==> config.mk <==
export PLATFORM = ihp-sg13g2
export DESIGN_NAME = fetch_decode_stage_flat
export DESIGN_NICKNAME = d
export VERILOG_FILES = /design/src/rtl/fetch_decode_if.sv /design/src/rtl/fetch_decode_stage.sv /design/src/flat_wrapper.sv
export SDC_FILE = /design/constraint.sdc
export NUM_CORES = 1
export LEC_CHECK = 0
export CAP_MARGIN = 25
export CORE_UTILIZATION = 55
export CTS_BUF_LIST = sg13g2_buf_8
export DETAILED_ROUTE_END_ITERATION = 16
export DONT_BUFFER_PORTS = 1
export GPL_TIMING_DRIVEN = 0
export PLACE_DENSITY = 0.74
export SYNTH_ARGS = -nofsm -noshare
export SYNTH_HDL_FRONTEND = slang
export SYNTH_SLANG_ARGS = --single-unit
==> constraint.sdc <==
create_clock -name clk -period 2.1 [get_ports clk]
set_input_delay 0.315 -clock clk [delete_from_list [all_inputs] [get_ports clk]]
set_output_delay 0.315 -clock clk [all_outputs]
set_load 0.005 [all_outputs]
==> src/rtl/fetch_decode_if.sv <==
// Bundle of the fetch/decode stage's memory, downstream and redirect signals.
// master = the stage itself, slave = its environment (memory, control unit, execute).
//
// Handshake: the stage offers a decoded instruction by holding out_valid=1.
// A transfer happens on a rising edge where out_valid=1, out_ready=1 and
// branch_taken=0. While out_valid=1 and no transfer happens, every decoded
// field stays stable. imem_ack completes a fetch only on an edge where
// imem_req=1 and branch_taken=0.
interface fetch_decode_if #(
  parameter int PC_W = 8,
  parameter int IW   = 16
);
  logic            imem_req;
  logic [PC_W-1:0] imem_addr;
  logic            imem_ack;
  logic [IW-1:0]   imem_rdata;
  logic            out_valid;
  logic            out_ready;
  logic [2:0]      opcode;
  logic [2:0]      rd;
  logic [2:0]      rs1;
  logic [2:0]      rs2;
  logic [7:0]      imm;
  logic [PC_W-1:0] pc_out;
  logic            branch_taken;
  logic [PC_W-1:0] branch_target;
  logic [15:0]     instr_count;
  logic            state_dbg;

  modport master (
    output imem_req, imem_addr, out_valid, opcode, rd, rs1, rs2, imm,
           pc_out, instr_count, state_dbg,
    input  imem_ack, imem_rdata, out_ready, branch_taken, branch_target
  );

  modport slave (
    input  imem_req, imem_addr, out_valid, opcode, rd, rs1, rs2, imm,
           pc_out, instr_count, state_dbg,
    output imem_ack, imem_rdata, out_ready, branch_taken, branch_target
  );
endinterface

==> src/rtl/fetch_decode_stage.sv <==
// Two-state fetch/decode stage: requests one instruction word, holds it decoded
// until downstream takes it, and accepts branch redirects from execute.
module fetch_decode_stage #(
  parameter int PC_W = 8,
  parameter int IW   = 16
) (
  input  logic           clk,
  input  logic           rst,
  fetch_decode_if.master bus
);

  typedef enum logic {
    FETCH = 1'b0,
    HOLD  = 1'b1
  } state_t;

  state_t          state;
  state_t          state_nxt;
  logic [PC_W-1:0] pc;
  logic [PC_W-1:0] pc_held;
  logic [IW-1:0]   ir;
  logic [15:0]     count;
  logic            take;
  logic            handoff;

  // A redirect overrides both a returning fetch and a downstream handoff.
  always_comb begin
    state_nxt = state;
    take      = 1'b0;
    handoff   = 1'b0;
    if (bus.branch_taken) begin
      state_nxt = FETCH;
    end else begin
      case (state)
        FETCH: if (bus.imem_ack) begin
          state_nxt = HOLD;
          take      = 1'b1;
        end
        HOLD: if (bus.out_ready) begin
          state_nxt = FETCH;
          handoff   = 1'b1;
        end
        default: state_nxt = FETCH;
      endcase
    end
  end

  always_ff @(posedge clk or posedge rst) begin
    if (rst) begin
      state <= FETCH;
    end else begin
      state <= state_nxt;
    end
  end

  always_ff @(posedge clk or posedge rst) begin
    if (rst) begin
      pc      <= '0;
      pc_held <= '0;
      ir      <= '0;
    end else begin
      if (bus.branch_taken) begin
        pc <= bus.branch_target;
      end else if (take) begin
        pc <= pc + 1'b1;
      end
      if (take) begin
        ir      <= bus.imem_rdata;
        pc_held <= pc;
      end
    end
  end

  always_ff @(posedge clk or posedge rst) begin
    if (rst) begin
      count <= '0;
    end else if (handoff && (count != 16'hFFFF)) begin
      count <= count + 16'd1;
    end
  end

  assign bus.imem_req    = (state == FETCH);
  assign bus.out_valid   = (state == HOLD);
  assign bus.imem_addr   = pc;
  assign bus.pc_out      = pc_held;
  assign bus.instr_count = count;
  assign bus.state_dbg   = state;

  // Field positions assume a 16-bit instruction word.
  assign bus.opcode = ir[15:13];
  assign bus.rd     = ir[12:10];
  assign bus.rs1    = ir[9:7];
  assign bus.rs2    = ir[6:4];
  assign bus.imm    = ir[7:0];

endmodule
==> src/flat_wrapper.sv <==
// flat-port wrapper written by rule: the top's interface ports become plain ports
module fetch_decode_stage_flat 
#(
  parameter int PC_W = 8,
  parameter int IW   = 16
)
  (clk, rst, bus_imem_req, bus_imem_addr, bus_out_valid, bus_opcode, bus_rd, bus_rs1, bus_rs2, bus_imm, bus_pc_out, bus_instr_count, bus_state_dbg, bus_imem_ack, bus_imem_rdata, bus_out_ready, bus_branch_taken, bus_branch_target);
  fetch_decode_if #(.PC_W(PC_W), .IW(IW)) bus_i ();
  input  logic clk;
  input  logic rst;
  output wire logic [$bits(bus_i.imem_req)-1:0] bus_imem_req;
  output wire logic [$bits(bus_i.imem_addr)-1:0] bus_imem_addr;
  output wire logic [$bits(bus_i.out_valid)-1:0] bus_out_valid;
  output wire logic [$bits(bus_i.opcode)-1:0] bus_opcode;
  output wire logic [$bits(bus_i.rd)-1:0] bus_rd;
  output wire logic [$bits(bus_i.rs1)-1:0] bus_rs1;
  output wire logic [$bits(bus_i.rs2)-1:0] bus_rs2;
  output wire logic [$bits(bus_i.imm)-1:0] bus_imm;
  output wire logic [$bits(bus_i.pc_out)-1:0] bus_pc_out;
  output wire logic [$bits(bus_i.instr_count)-1:0] bus_instr_count;
  output wire logic [$bits(bus_i.state_dbg)-1:0] bus_state_dbg;
  input wire logic [$bits(bus_i.imem_ack)-1:0] bus_imem_ack;
  input wire logic [$bits(bus_i.imem_rdata)-1:0] bus_imem_rdata;
  input wire logic [$bits(bus_i.out_ready)-1:0] bus_out_ready;
  input wire logic [$bits(bus_i.branch_taken)-1:0] bus_branch_taken;
  input wire logic [$bits(bus_i.branch_target)-1:0] bus_branch_target;
  assign bus_imem_req = bus_i.imem_req;
  assign bus_imem_addr = bus_i.imem_addr;
  assign bus_out_valid = bus_i.out_valid;
  assign bus_opcode = bus_i.opcode;
  assign bus_rd = bus_i.rd;
  assign bus_rs1 = bus_i.rs1;
  assign bus_rs2 = bus_i.rs2;
  assign bus_imm = bus_i.imm;
  assign bus_pc_out = bus_i.pc_out;
  assign bus_instr_count = bus_i.instr_count;
  assign bus_state_dbg = bus_i.state_dbg;
  assign bus_i.imem_ack = bus_imem_ack;
  assign bus_i.imem_rdata = bus_imem_rdata;
  assign bus_i.out_ready = bus_out_ready;
  assign bus_i.branch_taken = bus_branch_taken;
  assign bus_i.branch_target = bus_branch_target;
  fetch_decode_stage #(.PC_W(PC_W), .IW(IW)) u_core (.clk(clk), .rst(rst), .bus(bus_i));
endmodule
==> qor.log, run 1 <==
qor: final_layout.instances_no_fill 217
qor: pwr.relative_contribution_of_the_clock_network_to_total_power 0.249
qor: global_routing.grt_total_ovfl 0
qor: global_routing.grt_pass1_wl 10990 um
qor: sta.timing.final.ws_setup 0.6611 ns
qor: route.detail_route.wirelength.metal2 3754 um
qor: synthesis.yosys.area_share.simple 0.1289
qor: pwr.p_leak 194.2 nW
qor: sta.report.final.slew_viol_count 0
qor: critical_path.worstReg2RegStart u_core.bus.out_valid$_DFF_PP0_
qor: critical_path.critical_path_required 2.15 ns
qor: pwr.post-layout-total-power 2.218 mW
qor: pwr.seq_power_share 0.684
qor: synthesis.synthesis.nets 217
qor: critical_path.crit_type reg2reg
qor: job.maxCapViolations 0
qor: critical_path.timing.critical_path.arrival 1.49 ns
qor: synthesis.synth_comb_area_leader simple AND/OR/NAND/NOR gates
qor: global_routing.grt_start_max_net_pins 9
qor: place.place.gp.congestion 0.5564
qor: pwr.switching_share 0.1725
qor: synthesis.syn_inst 188
qor: worst_hold_path.worstHoldStart bus_branch_target[6]
qor: clock_tree.clock_latency 0.17 ns
qor: synthesis.synth_compound_gate_area_share 0.04846
qor: sta.clock_skew 0.001691 ns
qor: sta.drv_fanout 0
qor: synthesis.synth_mux_area_frac 0.1285
qor: route.wirelength 7133 um
qor: clock_tree.worst_case_clock_buffer_depth 2
qor: synthesis.synth.yosys.warnings 1
qor: floorplanning.floorplan.tapcells 0
qor: final_layout.drive_gt1_frac 0.08295
qor: critical_path.worstRegToRegCells 6
qor: floorplanning.placement_rows 22
qor: global_routing.grt_use_total 0.07078
qor: route.dr.pass1.iters 4
qor: synthesis.syn-cell-area 3968 um2
qor: pwr.switchingPower 0.3826 mW
qor: floorplanning.coreArea 7025 um2
qor: critical_path.critPathCaptureType flop
qor: pwr.ir_worst_vdd 3.827 mV
qor: sta.hold_slack 0.2485 ns
qor: sta.upper_clock_frequency_limit 0.6950 GHz
qor: final_layout.fin_nets 241
qor: critical_path.worstSetupStartpoint u_core.bus.out_valid$_DFF_PP0_
qor: sta.post-route-min-period 1.439 ns
qor: critical_path.cp-start-kind flop
qor: final_layout.n_fill_cell 348
qor: synthesis.synth_largest_area_cell dfrbpq_1
qor: sta.max-slew-margin-rel 0.8865
qor: global_routing.grt_pass1_vias 1523
qor: pwr.power-per-cell-area 514.3 nW/um2
qor: place.dpl_cell_area 4062 um2
qor: sta.rsz_0062_raised_after_global_routing no
qor: floorplanning.die_h 119.9 um
qor: route.initialDrtViolationCount 55
qor: route.metal3WireLength 3282 um
qor: synthesis.seq_area_frac_synth 0.6049
qor: synthesis.per_instance_average_area_after_synthesis 21.11 um2
qor: global_routing.grt_antenna_before_repair 0
qor: route.wl_metal4 97 um
qor: synthesis.synth_seq_cells 49
qor: synthesis.synthXorXnorAreaFrac 0.05121
qor: worst_hold_path.whs_endpoint u_core.bus.imem_addr[6]$_DFFE_PP0P_
qor: route.post_drt_via_cell_ratio 6.599
qor: pwr.internal_power 1.835 mW
qor: sta.worst_slew_pin_slew 0.2847 ns
qor: clock_tree.cts_hold_repair.buffers 0
qor: critical_path.reg2reg_end u_core.bus.pc_out[5]$_DFFE_PP0P_
qor: synthesis.netlist_top_cells_area dfrbpq_1 60%, mux2_1 12%, xnor2_1 4.0%
qor: route.drt_drc_violations_left 0
qor: route.routed-via-count 1432
qor: place.io_buffer_count 0
qor: clock_tree.clockRootBuffer buf_8
qor: floorplanning.die-area 14390 um2
qor: sta.fin_tns_setup 0 ns
qor: final_layout.fin_util 0.6139
qor: final_layout.stdcell_area 4313 um2
qor: synthesis.synth.lib_cells_used.distinct 26
qor: clock_tree.cts_max_level 3
qor: clock_tree.sinks_on_the_clock_net 49
qor: clock_tree.path_clk_slew 0.03 ns
qor: sta.setup_violations 0
qor: critical_path.crit_fanout 8
qor: worst_hold_path.holdPathStages 2
qor: sta.finalHoldViolations 0
qor: sta.timing.final.crit_share 0.6852
qor: place.place.detailed.instances 201
qor: clock_tree.cts_setup_buffers 0
qor: worst_hold_path.hp-class in2reg
qor: floorplanning.design.portCount 84
qor: final_layout.area_grow_syn2layout 8.688%
qor: floorplanning.die_w 119.9 um
qor: run_status.status complete, no violations
qor: route.ant_nets 0
qor: critical_path.reg2reg_slack 0.66 ns
qor: clock_tree.cts_made_buffers 9
qor: pwr.portion_of_total_power_attributed_to_combinational_logic 0.067
qor: place.dp_worst_setup_slack 0.5731 ns
qor: floorplanning.starting_density 0.5648
qor: final_layout.diodes 0
qor: clock_tree.post_cts_resize_count 0
qor: clock_tree.tritoncts done
qor: route.drt-wirelength-per-cell 32.87 um
qor: place.dp_hpwl 5746 um
qor: synthesis.post-synth-top-area-fraction 0.6049
## kinds of logic after synthesis
logic type                Yosys count
buffers and inverters              21
AOI/OAI and AO/OA                  21
and+or+nand+nor                    55
xor gates and xnor gates           14
muxes                              28
DFF                                49
## registers in the layout, indices dropped and copies added, names as in the netlist
name / flops
u_core.bus.instr_count: 16
u_core.ir: 16
u_core.bus.imem_addr: 8
u_core.bus.pc_out: 8
u_core.bus.out_valid: 1
## worst max-delay path, stage by stage (launching register included)
cell and delay [ns]:
dfrbpq_1 0.23, nor2b_1 0.23, nor2b_1 0.16, buf_2 0.13
buf_2 0.11, buf_1 0.23, mux2_1 0.22
## layout by cell type, fill, tap and decap left out, drive strengths merged, types with 6 or more instances in the layout
cell	synthesis	routed
a21oi	6	6
buf	12	34
dfrbpq	49	49
inv	9	16
mux2	28	28
nand2	14	14
nand4	8	8
nor2	9	9
o21ai	14	14
xnor2	11	11
## cells in the mapped netlist
| master | n |
|---|---|
| dfrbpq_1 | 49 |
| mux2_1 | 27 |
| nand2_1 | 14 |
| o21ai_1 | 14 |
| xnor2_1 | 11 |
| inv_1 | 9 |
| nor2_1 | 9 |
| nand4_1 | 8 |
| buf_1 | 7 |
| a21oi_1 | 6 |
| nand3_1 | 5 |
| and2_1 | 4 |
| buf_2 | 4 |
| nor3_1 | 4 |
| nor2b_1 | 3 |
| xor2_1 | 3 |
| nand3b_1 | 2 |
| a22oi_1 | 1 |
| and4_1 | 1 |
| buf_4 | 1 |
| mux2_2 | 1 |
| nor3_2 | 1 |
| nor4_1 | 1 |
| nor4_2 | 1 |
| or2_2 | 1 |
| or3_1 | 1 |
## area by class of cell
type	instances	area [um2]	share of cell area
flip-flops and latches	49	2400	0.5566
repair buffers	13	94.35	0.02188
inverters	9	48.99	0.01136
clock buffers	9	212.3	0.04922
plain buffers	12	101.6	0.02356
multi-input cells	118	1417	0.3286
clock inverters	7	38.10	0.008835
## metal layers
| metal | part of all wire | global-route usage |
|---|---|---|
| Metal3 | 0.46 | 0.1148 |
| Metal5 | 0 | 0 |
| Metal4 | 0.014 | 0.0003328 |
| Metal2 | 0.53 | 0.1750 |
## power groups by stage
stage | Combinational (mW) | Clock [mW] | Sequential, mW
global placement | 0.137 | 0 | 1.53
detailed placement | 0.149 | 0 | 1.53
finish | 0.149 | 0.551 | 1.52
floorplan | 0.122 | 0 | 1.49
global route | 0.167 | 0.601 | 1.53
CTS | 0.151 | 0.565 | 1.52
## worst max path at each step
| stage | to | cells after the start |
|---|---|---|
| after global placement | u_core.bus.pc_out[1]$_DFFE_PP0P_ | 1 |
| final | u_core.bus.pc_out[5]$_DFFE_PP0P_ | 6 |
| after CTS | u_core.bus.pc_out[5]$_DFFE_PP0P_ | 6 |
| after detailed placement | u_core.bus.pc_out[5]$_DFFE_PP0P_ | 6 |
| after floorplan | u_core.bus.imem_addr[0]$_DFFE_PP0P_ | 1 |
| after global routing | u_core.bus.pc_out[5]$_DFFE_PP0P_ | 6 |
Power figures use the tool's default switching activity.
==> run 2: changes to the inputs <==
Settings changed: PLACE_DENSITY 0.74 to 0.77.
Clock period 2.1 ns to 1.24 ns, I/O delays scaled along.
==> run 2 against run 1 <==
Compared with the run above: critical path type unchanged; first-iteration DRC count increased by 58%; maximum frequency increased by 19%; clock power rose by 71%.
==> qor.log, run 2 (synthesis gave the netlist of run 1 again) <==
qor: sta.clock_skew 0.001819 ns [+0.0001279 ns]
qor: final_layout.drive_gt1_frac 0.1140 [+0.03109]
qor: final_layout.most-common-layout-cells 46 x dfrbpq_1, 29 x buf_1, 27 x mux2_1, 15 x inv_1, 14 x o21ai_1
qor: clock_tree.cts_made_buffers 9 [unchanged]
qor: pwr.power-per-cell-area 854.9 nW/um2 [+66%]
qor: clock_tree.cts_max_level 3 [unchanged]
qor: place.dp_worst_setup_slack -0.1759 ns [-0.7490 ns]
qor: floorplanning.die-area 14390 um2 [unchanged]
qor: route.ant_nets 0 [unchanged]
qor: final_layout.mostFrequentLayoutCell dfrbpq_1
qor: sta.hold_slack 0.1160 ns [-0.1324 ns]
qor: place.place.gp.congestion 0.5833 [+4.8%]
qor: final_layout.diodes 0 [unchanged]
qor: floorplanning.design.portCount 84 [unchanged]
qor: critical_path.cp-start-kind flop
qor: critical_path.timing.critical_path.arrival 1.25 ns [-0.24 ns]
qor: sta.fin_tns_setup 0 ns [unchanged]
qor: critical_path.worstRegToRegCells 6 [unchanged]
qor: floorplanning.placement_rows 22 [unchanged]
qor: sta.upper_clock_frequency_limit 0.8280 GHz [+19%]
qor: critical_path.critical_path_required 1.29 ns [-0.86 ns]
qor: clock_tree.sinks_on_the_clock_net 49 [unchanged]
qor: clock_tree.worst_case_clock_buffer_depth 2 [unchanged]
qor: clock_tree.path_clk_slew 0.03 ns [about the same]
qor: job.maxCapViolations 0 [unchanged]
qor: place.dp_hpwl 5810 um [+1.1%]
qor: worst_hold_path.holdPathStages 2 [unchanged]
qor: global_routing.grt_antenna_before_repair 0 [unchanged]
qor: pwr.ir_worst_vdd 6.477 mV [+69%]
qor: global_routing.grt_total_ovfl 0 [unchanged]
qor: route.drt_drc_violations_left 0 [unchanged]
qor: pwr.p_leak 191.6 nW [-1.3%]
qor: global_routing.grt_pass1_wl 11000 um [+0.13%]
qor: critical_path.crit_fanout 6 [-2]
qor: sta.timing.final.crit_share 0.9740 [+0.2889]
qor: floorplanning.die_h 119.9 um [unchanged]
qor: route.post_drt_via_cell_ratio 6.684 [+1.3%]
qor: final_layout.fin_nets 252 [+4.6%]
qor: global_routing.grt_pass1_vias 1488 [-2.3%]
qor: route.drt-wirelength-per-cell 33.04 um [+0.50%]
qor: final_layout.multi_input_area 1424 um2 [+0.51%]
qor: final_layout.area_grow_syn2layout 11.43%
qor: floorplanning.floorplan.tapcells 0 [unchanged]
qor: final_layout.n_fill_cell 331 [-4.9%]
qor: clock_tree.tritoncts done
qor: critical_path.crit_type reg2reg
qor: sta.finalHoldViolations 0 [unchanged]
qor: sta.timing.final.ws_setup 0.03220 ns [-0.6289 ns]
qor: route.detail_route.wirelength.metal2 4099 um [+9.2%]
qor: floorplanning.coreArea 7025 um2 [unchanged]
qor: route.initialDrtViolationCount 87 [+58%]
qor: sta.report.final.slew_viol_count 0 [unchanged]
qor: worst_hold_path.hp-class in2reg
qor: route.dr.pass1.iters 4 [unchanged]
qor: sta.max-slew-margin-rel 0.9105 [+0.02407]
qor: route.routed-via-count 1524 [+6.4%]
qor: global_routing.grt_use_total 0.07208 [+0.001297]
qor: global_routing.grt_start_max_net_pins 9 [unchanged]
qor: run_status.status complete, no violations
qor: final_layout.final-seq-area 2406 um2 [+0.23%]
qor: sta.post-route-min-period 1.208 ns [-0.2311 ns]
qor: route.top_layer_used Metal4
qor: clock_tree.clock_latency 0.17 ns [about the same]
qor: route.metal3WireLength 3314 um [+0.98%]
qor: sta.drv_fanout 0 [unchanged]
qor: floorplanning.die_w 119.9 um [unchanged]
qor: clock_tree.cts_hold_repair.buffers 0 [unchanged]
qor: clock_tree.clockRootBuffer buf_8
qor: sta.setup_violations 0 [unchanged]
qor: route.wirelength 7532 um [+5.6%]
qor: sta.worst_slew_pin_slew 0.2243 ns [-0.06035 ns]
qor: route.wl_metal4 118 um [+22%]
qor: floorplanning.starting_density 0.5648 [unchanged]
qor: place.io_buffer_count 0 [unchanged]
qor: critical_path.critPathCaptureType flop
[run 2: changes by cell type in the layout (fill, tap and decap cells not counted), sizes merged]
cell / delta
buf: +11
[run 2: repair_timing]
| item | CTS | global route |
|---|---|---|
| endpoints found under the setup margin | 19 | 23 |
| pin swaps | 2 | 5 |
| gates cloned | 0 | 0 |
| resized for setup | 3 | 6 |
| setup buffers | 3 | 9 |
[run 2: layout make-up]
cell class,instances,share of cell area
plain buffers,12,0.02298
clock buffers,9,0.04801
clock inverters,7,0.008617
repair buffers,24,0.04268
multi-input cells,118,0.3221
inverters,9,0.01149
flip-flops and latches,49,0.5441
[run 2: per-stage QoR]
step	area, um2	power (mW)	utilization	std cells
CTS	4336	3.805	0.6173	219
floorplan	3970	2.733	-	188
detailed placement	4057	2.851	0.5775	200
global placement	3970	2.822	0.5651	188
finish	4422	3.780	0.6294	228
global route	4422	3.914	0.6294	228
[run 2: worst max-delay path, cell delays in order (launching register included)]
cell and delay [ns]:
dfrbpq_1 0.24, nand4_1 0.22, buf_1 0.13, or3_1 0.13, buf_1 0.12, o21ai_1 0.13, xnor2_1 0.11
[run 2: worst paths after layout]
check | slack [ns] | startpoint | to
setup reg to reg | 0.03 | u_core.bus.instr_count[8]$_DFFE_PP0P_ | u_core.bus.instr_count[2]$_DFFE_PP0P_
min in group asynchronous | 0.26 | rst | u_core.ir[5]$_DFFE_PP0P_
setup / recovery | 0.03 | u_core.bus.instr_count[8]$_DFFE_PP0P_ | u_core.bus.instr_count[2]$_DFFE_PP0P_
hold reg to reg | 0.31 | u_core.bus.instr_count[6]$_DFFE_PP0P_ | u_core.bus.instr_count[6]$_DFFE_PP0P_
max in group asynchronous | 0.42 | rst | u_core.ir[14]$_DFFE_PP0P_
hold / removal | 0.12 | bus_branch_target[2] | u_core.bus.imem_addr[2]$_DFFE_PP0P_
[run 2: layer usage]
metal,vias to the layer above,global-route usage
Metal4,0,0.001331
Metal5,-,0
Metal3,30,0.1083
Metal2,728,0.1887
Metal1,766,-
[run 2: power by group]
group / internal [mW] / switching, mW
logic: 0.147 / 0.116
registers: 2.42 / 0.158
clock network: 0.551 / 0.392
total: 3.12 / 0.665
==> run 3: changes to the inputs <==
Settings changed: PLACE_DENSITY 0.77 to 0.76.
==> run 3 against run 2 <==
Compared with the run above: critical path depth shrank 1; utilization down 0.39 points; clock-buffer cell count did not move; flip-flop and latch count stayed put; non-clock buffer count fell by 5; die area did not move.
==> qor.log, run 3 (synthesis gave the netlist of run 1 again) <==
qor: critical_path.cp-start-kind flop
qor: final_layout.area_grow_syn2layout 10.75%
qor: sta.fin_tns_setup 0 ns [unchanged]
qor: sta.setup_violations 0 [unchanged]
qor: route.initialDrtViolationCount 80 [-8.0%]
qor: pwr.post-layout-total-power 3.783 mW [about the same]
qor: critical_path.critical_path.slowest_cell dfrbpq_1
qor: place.io_buffer_count 0 [unchanged]
qor: clock_tree.clock_latency 0.17 ns [about the same]
qor: critical_path.reg2reg_slack 0.09 ns [+0.06 ns]
qor: floorplanning.die_w 119.9 um [unchanged]
qor: clock_tree.worst_case_clock_buffer_depth 2 [unchanged]
qor: final_layout.stdcell_area 4394 um2 [-0.62%]
qor: global_routing.grt_total_ovfl 0 [unchanged]
qor: place.dp_hpwl 6155 um [+5.9%]
qor: critical_path.worstReg2RegStart u_core.bus.instr_count[2]$_DFFE_PP0P_
qor: pwr.p_leak 191.4 nW [-0.12%]
qor: global_routing.grt_use_total 0.07511 [+0.003027]
qor: sta.finalHoldViolations 0 [unchanged]
qor: global_routing.grt_antenna_before_repair 0 [unchanged]
qor: floorplanning.placement_rows 22 [unchanged]
qor: route.drt_drc_violations_left 0 [unchanged]
qor: critical_path.timing.critical_path.arrival 1.20 ns [-0.05 ns]
qor: critical_path.crit_path_frequent_cell nand4_1
qor: sta.max-slew-margin-rel 0.8931 [-0.01738]
qor: sta.post-route-min-period 1.149 ns [-0.05877 ns]
qor: place.place.gp.congestion 0.5548 [-4.9%]
qor: critical_path.critPathCaptureType flop
qor: critical_path.worst-path-buf-inv 1 [-1]
qor: run_status.status complete, no violations
qor: route.drt-wirelength-per-cell 34.45 um [+4.3%]
qor: pwr.power-per-cell-area 860.8 nW/um2 [+0.69%]
qor: sta.timing.final.ws_setup 0.09097 ns [+0.05877 ns]
qor: clock_tree.clockRootBuffer buf_8
qor: global_routing.grt_pass1_wl 11440 um [+4.0%]
qor: sta.drv_fanout 0 [unchanged]
qor: clock_tree.path_clk_slew 0.03 ns [about the same]
qor: global_routing.grt_pass1_vias 1500 [+0.81%]
qor: sta.clock_skew 0.002830 ns [+0.001010 ns]
qor: critical_path.critical_path.cell_chain nand4_1 -> buf_2 -> nor4_2 -> nand4_1 -> mux2_1
qor: sta.upper_clock_frequency_limit 0.8703 GHz [+5.1%]
qor: critical_path.worstSetupStartpoint u_core.bus.instr_count[2]$_DFFE_PP0P_
qor: floorplanning.die_h 119.9 um [unchanged]
qor: job.maxCapViolations 0 [unchanged]
qor: sta.report.final.slew_viol_count 0 [unchanged]
qor: final_layout.mostFrequentLayoutCell dfrbpq_1
qor: floorplanning.coreArea 7025 um2 [unchanged]
qor: floorplanning.die-area 14390 um2 [unchanged]
qor: route.dr.pass1.iters 4 [unchanged]
qor: critical_path.reg2reg_end u_core.bus.instr_count[13]$_DFFE_PP0P_
qor: clock_tree.cts_max_level 3 [unchanged]
qor: route.wirelength 7683 um [+2.0%]
qor: floorplanning.design.portCount 84 [unchanged]
qor: place.dp_worst_setup_slack -0.1806 ns [-0.004690 ns]
qor: critical_path.critical-path-top-delay-family simple AND/OR/NAND/NOR gates
qor: final_layout.drive_gt1_frac 0.1300 [+0.01601]
qor: clock_tree.cts_made_buffers 9 [unchanged]
qor: route.routed-via-count 1486 [-2.5%]
qor: place.dpl_cell_area 4050 um2 [-0.18%]
qor: clock_tree.tritoncts done
qor: critical_path.crit_type reg2reg
qor: route.post_drt_via_cell_ratio 6.664 [-0.31%]
qor: floorplanning.floorplan.tapcells 0 [unchanged]
qor: clock_tree.sinks_on_the_clock_net 49 [unchanged]
qor: sta.worst_slew_pin_slew 0.2679 ns [+0.04358 ns]
qor: route.ant_nets 0 [unchanged]
qor: final_layout.most-common-layout-cells 46 x dfrbpq_1, 27 x mux2_1, 20 x buf_1, 15 x inv_1
qor: critical_path.crit_fanout 5 [-1]
qor: critical_path.critical_path_required 1.30 ns [about the same]
qor: critical_path.crit_path_max_incr_delay 0.24 ns [about the same]
qor: critical_path.critical_path_depth_in_cells 5 [-1]
qor: final_layout.n_fill_cell 341 [+3.0%]
qor: final_layout.diodes 0 [unchanged]
qor: sta.timing.final.crit_share 0.9266 [-0.04739]
qor: worst_hold_path.hp-class in2reg
qor: critical_path.worstSetupEndpoint u_core.bus.instr_count[13]$_DFFE_PP0P_
qor: pwr.ir_worst_vdd 7.529 mV [+16%]
qor: final_layout.fin_nets 247 [-2.0%]
qor: global_routing.grt_start_max_net_pins 11 [+2]
qor: critical_path.worstRegToRegCells 5 [-1]
qor: floorplanning.starting_density 0.5648 [unchanged]
-- run 3: cell types whose count changed in the layout (fill, tap and decap cells not counted), sizes merged --
cell / change
buf: -5
-- run 3: through the flow --
stage / hold WS (ns) / utilization / instances
2_1_floorplan: 0.2779 / - / 188
3_3_place_gp: 0.2891 / 0.5651 / 188
3_5_place_dp: 0.2914 / 0.5764 / 199
4_1_cts: 0.1014 / 0.6139 / 216
5_1_grt: 0.1064 / 0.6255 / 223
6_report: 0.1137 / 0.6255 / 223
-- run 3: timing repair --
| action | in CTS | in global routing |
|---|---|---|
| hold buffers | 0 | 0 |
| endpoints found under the setup margin | 20 | 21 |
| setup buffers | 1 | 6 |
| endpoints found under the hold margin | 0 | 0 |
| pin swaps | 1 | 7 |
| resized for setup | 2 | 6 |
-- run 3: worst min-delay path by stage --
stage               depth (start not counted)                                     to                             startpoint
floorplan                                   1  u_core.bus.instr_count[1]$_DFFE_PP0P_  u_core.bus.instr_count[1]$_DFFE_PP0P_
global placement                            2    u_core.bus.imem_addr[4]$_DFFE_PP0P_                   bus_branch_target[4]
detailed placement                          2    u_core.bus.imem_addr[1]$_DFFE_PP0P_                   bus_branch_target[1]
CTS                                         2    u_core.bus.imem_addr[1]$_DFFE_PP0P_                   bus_branch_target[1]
global route                                2    u_core.bus.imem_addr[6]$_DFFE_PP0P_                   bus_branch_target[6]
finish                                      2    u_core.bus.imem_addr[0]$_DFFE_PP0P_                   bus_branch_target[0]
-- run 3: layout make-up --
cell class | instances | area (um2) | area share
flip-flops and latches | 49 | 2406 | 0.5475
multi-input cells | 118 | 1421 | 0.3233
clock buffers | 9 | 212.3 | 0.04831
repair buffers | 19 | 165.1 | 0.03757
plain buffers | 12 | 101.6 | 0.02312
inverters | 9 | 50.80 | 0.01156
clock inverters | 7 | 38.10 | 0.008671
-- run 3: report_power, final --
group | internal [mW] | switching, mW
registers | 2.42 | 0.161
clock network | 0.551 | 0.393
logic | 0.144 | 0.117
-- run 3: per-layer routing --
layer,vias up,routed length (um),share of wire,GRT usage
Metal1,752,-,-,-
Metal5,-,0,0,0
Metal2,706,4193,0.55,0.2013
Metal3,28,3372,0.44,0.1103
Metal4,0,118,0.015,0
-- run 3: worst reg2reg max path: stages (launching register included) --
cell,delay (ns)
dfrbpq_1,0.24
nand4_1,0.12
buf_2,0.11
nor4_2,0.22
nand4_1,0.17
mux2_1,0.16
